===== src/rtl/logic_pkg.sv =====
// Shared definitions for the binary logic unit and its request arbiter:
// opcode constants and the arbiter FSM state encoding.
package logic_pkg;

  localparam logic [1:0] OP_AND = 2'b00;
  localparam logic [1:0] OP_OR  = 2'b01;
  localparam logic [1:0] OP_XOR = 2'b10;
  localparam logic [1:0] OP_NOT = 2'b11;

  typedef enum logic [1:0] {
    IDLE = 2'd0,
    EXEC = 2'd1,
    RESP = 2'd2
  } state_e;

endpackage


===== src/rtl/logic_unit.sv =====
// Purely combinational W-bit bitwise logic unit. NOT ignores operand b.
module logic_unit
  import logic_pkg::*;
#(
  parameter int W = 4
) (
  input  logic [1:0]   op,
  input  logic [W-1:0] a,
  input  logic [W-1:0] b,
  output logic [W-1:0] result
);

  // Select the bitwise function named by the opcode.
  always_comb begin
    result = '0;
    case (op)
      OP_AND:  result = a & b;
      OP_OR:   result = a | b;
      OP_XOR:  result = a ^ b;
      OP_NOT:  result = ~a;
      default: result = '0;
    endcase
  end

endmodule


===== src/rtl/logic_unit_arbiter.sv =====
// Round-robin arbiter sharing one logic_unit between two requesters.
// One operation in flight: IDLE grants, EXEC computes for one cycle,
// RESP holds the tagged result until the consumer accepts it.
module logic_unit_arbiter
  import logic_pkg::*;
#(
  parameter int W     = 4,
  parameter int CNT_W = 8
) (
  input  logic             clk,
  input  logic             rst,
  input  logic [1:0]       req_valid,
  output logic [1:0]       req_ready,
  input  logic [1:0]       req0_op,
  input  logic [1:0]       req1_op,
  input  logic [W-1:0]     req0_a,
  input  logic [W-1:0]     req0_b,
  input  logic [W-1:0]     req1_a,
  input  logic [W-1:0]     req1_b,
  output logic             resp_valid,
  input  logic             resp_ready,
  output logic [W-1:0]     resp_data,
  output logic             resp_id,
  output logic             busy,
  output logic [CNT_W-1:0] ops_done
);

  state_e           state_q, state_d;
  logic             last_grant_q, last_grant_d;
  logic [1:0]       op_q, op_d;
  logic [W-1:0]     a_q, a_d;
  logic [W-1:0]     b_q, b_d;
  logic             id_q, id_d;
  logic             resp_valid_q, resp_valid_d;
  logic [W-1:0]     resp_data_q, resp_data_d;
  logic             resp_id_q, resp_id_d;
  logic [CNT_W-1:0] ops_done_q, ops_done_d;

  logic             winner_s;
  logic [1:0]       grant_s;
  logic             accept_s;
  logic [1:0]       sel_op_s;
  logic [W-1:0]     sel_a_s;
  logic [W-1:0]     sel_b_s;
  logic [W-1:0]     result_s;

  // Pick the arbitration winner; only the IDLE state ever grants.
  always_comb begin
    winner_s = 1'b0;
    grant_s  = 2'b00;
    if (req_valid == 2'b11) begin
      winner_s = ~last_grant_q;
    end else begin
      winner_s = req_valid[1];
    end
    if ((state_q == IDLE) && !rst && (req_valid != 2'b00)) begin
      grant_s = winner_s ? 2'b10 : 2'b01;
    end else begin
      grant_s = 2'b00;
    end
  end

  assign req_ready = grant_s;
  assign accept_s  = |(req_valid & grant_s);

  // Route only the winner's payload so an idle port's inputs never leak through.
  always_comb begin
    sel_op_s = req0_op;
    sel_a_s  = req0_a;
    sel_b_s  = req0_b;
    if (winner_s) begin
      sel_op_s = req1_op;
      sel_a_s  = req1_a;
      sel_b_s  = req1_b;
    end else begin
      sel_op_s = req0_op;
      sel_a_s  = req0_a;
      sel_b_s  = req0_b;
    end
  end

  logic_unit #(
    .W(W)
  ) u_logic_unit (
    .op     (op_q),
    .a      (a_q),
    .b      (b_q),
    .result (result_s)
  );

  // Next-state logic for the IDLE -> EXEC -> RESP sequence.
  always_comb begin
    state_d = state_q;
    case (state_q)
      IDLE: begin
        if (accept_s) begin
          state_d = EXEC;
        end else begin
          state_d = IDLE;
        end
      end
      EXEC: state_d = RESP;
      RESP: begin
        if (resp_ready) begin
          state_d = IDLE;
        end else begin
          state_d = RESP;
        end
      end
      default: state_d = IDLE;
    endcase
  end

  // Next values for the latched request, response registers and counter.
  always_comb begin
    last_grant_d = last_grant_q;
    op_d         = op_q;
    a_d          = a_q;
    b_d          = b_q;
    id_d         = id_q;
    resp_valid_d = resp_valid_q;
    resp_data_d  = resp_data_q;
    resp_id_d    = resp_id_q;
    ops_done_d   = ops_done_q;
    if ((state_q == IDLE) && accept_s) begin
      last_grant_d = winner_s;
      op_d         = sel_op_s;
      a_d          = sel_a_s;
      b_d          = sel_b_s;
      id_d         = winner_s;
    end else if (state_q == EXEC) begin
      resp_data_d  = result_s;
      resp_id_d    = id_q;
      resp_valid_d = 1'b1;
    end else if ((state_q == RESP) && resp_ready) begin
      resp_valid_d = 1'b0;
      ops_done_d   = ops_done_q + CNT_W'(1);
    end else begin
      resp_valid_d = resp_valid_q;
    end
  end

  // State register; last_grant resets to 1 so requester 0 wins the first tie.
  always_ff @(posedge clk or posedge rst) begin
    if (rst) begin
      state_q      <= IDLE;
      last_grant_q <= 1'b1;
    end else begin
      state_q      <= state_d;
      last_grant_q <= last_grant_d;
    end
  end

  // Datapath registers; reset discards any in-flight operation.
  always_ff @(posedge clk or posedge rst) begin
    if (rst) begin
      op_q         <= 2'b00;
      a_q          <= '0;
      b_q          <= '0;
      id_q         <= 1'b0;
      resp_valid_q <= 1'b0;
      resp_data_q  <= '0;
      resp_id_q    <= 1'b0;
      ops_done_q   <= '0;
    end else begin
      op_q         <= op_d;
      a_q          <= a_d;
      b_q          <= b_d;
      id_q         <= id_d;
      resp_valid_q <= resp_valid_d;
      resp_data_q  <= resp_data_d;
      resp_id_q    <= resp_id_d;
      ops_done_q   <= ops_done_d;
    end
  end

  assign resp_valid = resp_valid_q;
  assign resp_data  = resp_data_q;
  assign resp_id    = resp_id_q;
  assign busy       = (state_q != IDLE);
  assign ops_done   = ops_done_q;

endmodule


===== config.mk =====
export PLATFORM = asap7
export DESIGN_NAME = logic_unit_arbiter
export DESIGN_NICKNAME = d
export VERILOG_FILES = /design/src/rtl/logic_pkg.sv /design/src/rtl/logic_unit.sv /design/src/rtl/logic_unit_arbiter.sv
export SDC_FILE = /design/constraint.sdc
export NUM_CORES = 1
export LEC_CHECK = 0
export BUFFER_PORTS_ARGS = -buffer_cell BUFx4_ASAP7_75t_R
export CAP_MARGIN = 20
export CORE_MARGIN = 1.2
export CORE_UTILIZATION = 25
export CORNER = WC
export CTS_BUF_LIST = BUFx2_ASAP7_75t_R BUFx4_ASAP7_75t_R BUFx8_ASAP7_75t_R
export DETAILED_ROUTE_END_ITERATION = 12
export GPL_TIMING_DRIVEN = 0
export PLACE_DENSITY = 0.51
export SETUP_SLACK_MARGIN = 20.0
export SLEW_MARGIN = 20
export SYNTH_ARGS = -nofsm -noshare
export SYNTH_HDL_FRONTEND = slang
export SYNTH_SLANG_ARGS = --single-unit

===== constraint.sdc =====
# times in ps, capacitances in fF
create_clock -name clk -period 340 [get_ports clk]
set_clock_uncertainty 5 [all_clocks]
set_input_delay 85 -clock clk [delete_from_list [all_inputs] [get_ports clk]]
set_output_delay 85 -clock clk [all_outputs]
set_load 1 [all_outputs]

==> results of run 1 <==
layout make-up:
cell class	instances	area, um2	area share, %
Tie cell	28	1.22	3.54
Timing Repair Buffer	86	8.22	23.8
Buffer	8	0.758	2.19
Sequential cell	28	10.6	30.7
Multi-Input combinational cell	96	10.3	29.9
Clock buffer	4	0.394	1.14
Inverter	21	1.06	3.08
Tap cell	68	1.98	5.73
sequential cells by signal, summed over array words and instances (netlist names):
| register | flops |
|---|---|
| resp_valid | 1 |
| ops_done | 8 |
| state_q | 2 |
| b_q | 4 |
| resp_data | 4 |
| id_q | 1 |
| op_q | 2 |
| a_q | 4 |
| last_grant_q | 1 |
| resp_id | 1 |
cells in the final DEF (no fill, tap or decap), drive strengths merged, types with 3 or more instances in the layout:
cell type	synthesis	routed
AND2	3	3
AND3	6	6
AO21	15	15
AOI21	7	7
AOI211	4	4
BUF	8	98
DFFASRHQN	28	28
INV	21	21
MAJ	4	4
NAND2	13	13
OA21	10	10
OA211	10	10
OAI21	5	5
OR3	4	4
OR4	6	6
TIEHI	1	28
XNOR2	5	5
critical path: stages, from the launching register on:
cell,delay (ps)
DFFASRHQNx1,109
NAND2x1,25
OR3x1,56
OR2x2,45
INVx2,14
BUFx6f,22
routing by layer:
metal	up-vias	wire [um]	track usage, %
M7	-	0	0
M6	0	0	0
M5	0	16	1.73
M4	14	56	2.34
M3	98	195	6.45
M2	943	188	9.22
M1	728	-	-
final timing paths:
path / to / from / cells past startpoint / slack (ps)
max: req_ready[1] / state_q[1] / 5 / -98
min: id_q / rst / 2 / 20
max reg2reg: a_q[1] / state_q[1] / 9 / -82
min reg2reg: id_q / id_q / 1 / 75
max in group asynchronous: resp_data[2] / rst / 3 / 209
min in group clk: state_q[1] / resp_ready / 3 / 31
report_power, final:
group / switching (mW) / internal (mW)
clock: 0.0220 / 0.0149
combinational: 0.0959 / 0.146
sequential: 0.0286 / 0.126
through the flow:
step | instances | instance area [um2] | hold slack [ps] | setup slack (ps)
floorplan | 181 | 23.7 | 73.3 | -39.1
global placement | 290 | 29.9 | 77.8 | -65.9
detailed placement | 291 | 30.1 | 78.9 | -67.0
CTS | 325 | 33.6 | 19.7 | -98.9
global route | 339 | 34.6 | 15.9 | -119
finish | 339 | 34.6 | 20.1 | -97.9
repair_timing:
item	4_1_cts	5_1_grt
pin swaps	8	7
setup buffers	29	16
cloned	1	1
hold buffers	0	0
gates resized for setup	44	8
setup endpoints to repair	41	41
logic make-up (layout without fill, tap and decap cells):
family,after synthesis,in the layout,synth area share (%)
buf+inv,29,119,6.71
simple gates,36,36,14.6
fa+ha+maj,4,4,2.35
compound gates,51,51,25.0
other cells,1,28,0.195
xor+xnor,5,5,3.71
flops,28,28,47.4
==> metrics, run 1 <==
status complete, but fails checks; violated checks setup timing; area grow syn2layout 54.6%; max-cap viol count 0; Skew-Pair Late Insertion Delay 77 ps; Starting Density 25.9%; fillcell total 468; ant diodes 0; drt drc 0; worst setup margin -97.9 ps; H-tree depth 1; Setup TNS Final -1185 ps; Max Slew Vio Count 0; Rows 34; first-pass GRT wire length 715 um; async set-reset flop share out of synthesis 100%; die width 11.9 um; Avg Inst Size Synth 0.145 um2; final WL 457 um; Seq/Total Area, Yosys 47.4%; Cell Pwr Density 12500 nW/um2; Final Hold Fails 0; die area 141 um2; Die Y-Extent 11.9 um; Root Buffer BUFx2; post-synth top area share 47.4%; Worst Path Arrival 348 ps; period utilization 129%; Core Footprint 86.3 um2; Wirelength per Cell 1.35 um; Design Power 0.433 mW; synthesized instance count 154; Post-DRT Antenna Nets 0; CP required 250 ps; Peak VDD IR 0.00305 V; I/O Pins 42; CTS clk-pin slew, worst paths 72 ps; fin crit period 438 ps; Yosys reg bits 28; vias in the first global route 1570; worst-margin pin slew 103 ps; share of cells above drive strength 1 50.9%; Cell Area, Synth 22.4 um2; DR pass1 iterations 3; Crit. End Element output pin; startpoint types flop; Fmax 2280 MHz; Leakage 354 nW; Final Setup Violations 20; fin nets 297; critical path class reg -> out; GR Util All Layers 3.96%; worst min-delay path class in -> async; Max Root-Sink Buffers 2; RSZ-0062 raised after global routing true; # port buffers 41; cts bufs inserted 3; GRT Residual Overflow 0; CTS tree built; count leader, synth DFFASRHQNx1; vias per cell 5.26; relative slew slack 67.8%; Routability Congestion 0.530; CTS sink count 28; final core utilization 40.1%; prevailing post-synth register cell DFFASRHQNx1; Yosys warnings 1; placed wire-length estimate 341 um; DRT iter0 DRCs 22; top post-synthesis cells by area DFFASRHQNx1 47%, AO21x1 5.9%, OA211x2 5.2%; largest net degree at the start of global routing 16; Synth area leader DFFASRHQNx1; Cell variety after synth 21; Post-synth top cells 28 x DFFASRHQNx1, 21 x INVx1, 15 x AO21x1, 13 x NAND2x1; Vias 1783; CP Max Fanout 3
Note: power is estimated with default switching activity, not from simulation.
==> inputs of run 2 (changes only) <==
Settings changed: ABC_AREA set to 1, BUFFER_PORTS_ARGS -buffer_cell BUFx4_ASAP7_75t_R to not set, CORE_MARGIN 1.2 to not set, DONT_BUFFER_PORTS set to 1, PLACE_DENSITY 0.51 to 0.47.
==> metrics, run 2 <==
GR Util All Layers 4.45%; Post-DRT Antenna Nets 0; final core utilization 34.2%; Cell Area, Synth 24.6 um2; violated checks setup timing; post-synth top area share 43.2%; Avg Inst Size Synth 0.137 um2; Core Footprint 96.1 um2; Crit. End Element output pin; GRT Residual Overflow 0; relative slew slack 37.5%; max reg flops 8; Fmax 2340 MHz; CP Max Fanout 5; H-tree depth 1; final WL 476 um; post-placement cell count 278; synthesized instance count 179; DRT iter0 DRCs 53; vias per cell 5.04; DP Area 28.3 um2; Wirelength per Cell 1.46 um; Leakage 320 nW; Cell Pwr Density 11400 nW/um2; Max Root-Sink Buffers 2; wire length on M3 214 um; fillcell total 499; Final Setup Violations 14; critical path class reg -> out; placed wire-length estimate 330 um; most common cell after layout, fill and taps aside BUFx2; commonest cells after routing, fill and taps aside 40 x BUFx2, 28 x DFFASRHQNx1, 28 x TIEHIx1; worst hold slack 16.3 ps; Cell variety after synth 25; top post-synthesis cells by area DFFASRHQNx1 43%, NAND2x1 9.3%, NOR2x1 8.5%; CTS sink count 28; worst setup margin -87.1 ps; worst-margin pin slew 200 ps; Routability Congestion 0.505; fin crit period 427 ps; GR Util M2 10.7%; Seq/Total Area, Yosys 43.2%; Starting Density 25.6%; Post-synth top cells 28 x DFFASRHQNx1, 28 x INVx1, 26 x NAND2x1, 24 x NOR2x1, 16 x AOI21x1; R2R depth 7; Yosys warnings 1; Die Y-Extent 11.9 um; Vias 1648; worst min-delay path class in -> reg; prevailing post-synth register cell DFFASRHQNx1; status complete, but fails checks; CTS clk-pin slew, worst paths 71 ps; fin nets 282; Max Slew Vio Count 0; M4 GRT Util 1.13%; Design Power 0.373 mW; share of cells above drive strength 1 41.2%; RSZ-0062 raised after global routing true; Peak VDD IR 0.00231 V; startpoint types flop; area grow syn2layout 33.5%; largest net degree at the start of global routing 29; CTS tree built; Final Hold Fails 0; M4 routed WL 23 um; Setup TNS Final -469 ps; vias in the first global route 1611; async set-reset flop share out of synthesis 100%; Worst Path Arrival 337 ps; die width 11.9 um; first-pass GRT wire length 777 um; ant diodes 0; Rows 36; Synth area leader DFFASRHQNx1; max-cap viol count 0; period utilization 126%; WL M2 208 um; I/O Pins 42; Place WS -27.4 ps; M3 Usage GRT 8.06%; # port buffers 0; Root Buffer BUFx2; Yosys reg bits 28; most crowded layer after global routing M2; Layout Cells excl Fill 327; die area 142 um2; design area 32.8 um2; drt drc 0; hold path cells 3; DR pass1 iterations 2; CP required 250 ps; Skew-Pair Late Insertion Delay 76 ps; cts bufs inserted 3
run 2: cell types whose count changed in the layout (fill, tap and decap cells not counted), sizes merged, moves of 5 or more:
cell   delta
BUF      -45
AO21      -7
NAND2    +16
AOI21     +9
INV      +10
OA211    -10
XNOR2     -5
OR4       -6
NOR2     +25
run 2: metal layers:
layer,vias to the layer above,share of wire [%]
M1,670,-
M2,898,44
M3,54,45
M4,26,4.8
M5,0,6.3
M6,0,0
M7,-,0
run 2: final timing paths:
| path | slack (ps) | startpoint | endpoint |
|---|---|---|---|
| max | -87 | state_q[1] | req_ready[0] |
| max reg2reg | -39 | state_q[1] | b_q[0] |
| min reg2reg | 98 | id_q | resp_id |
| min in group asynchronous | 35 | rst | resp_valid |
| min | 16 | req0_a[3] | a_q[3] |
| max in group asynchronous | 197 | rst | last_grant_q |
run 2: area by class of cell:
class	instances	area (um2)	area share, %
plain buffers	4	0.700	2.13
clock buffers	3	0.219	0.666
inverters	32	1.94	5.91
multi-input cells	114	12.5	37.9
flip-flops and latches	28	10.6	32.3
well taps	72	2.10	6.40
tie cells	28	1.22	3.73
repair buffers	46	3.57	10.9
run 2: cells by family (layout without fill, tap and decap cells):
logic type      after synthesis  count (layout)  share of synthesized area [%]
compound gates               36              36                           15.7
xor+xnor                      4               4                           2.61
buf+inv                      36              85                           8.60
flops                        28              28                           43.2
other cells                   1              28                          0.178
simple gates                 74              74                           29.7
run 2: timing repair:
action                                  CTS  global route
pin swaps                                 4             2
endpoints found under the setup margin   31            36
resized for setup                        14            15
setup buffers                            18             2
hold endpoints to repair                 39             0
gates cloned                              3             0
hold buffers                             23             0
run 2: critical path, stage by stage (launching register included):
cell,delay [ps]
DFFASRHQNx1,120
NAND2x2,40
NOR2x2,28
NAND2x1,23
INVx2,16
BUFx6f,31
run 2: power breakdown:
part | internal [mW] | switching, mW | leakage (nW)
clock | 0.00720 | 0.0221 | 2.83
combinational | 0.0960 | 0.0977 | 252
sequential | 0.119 | 0.0303 | 65.4
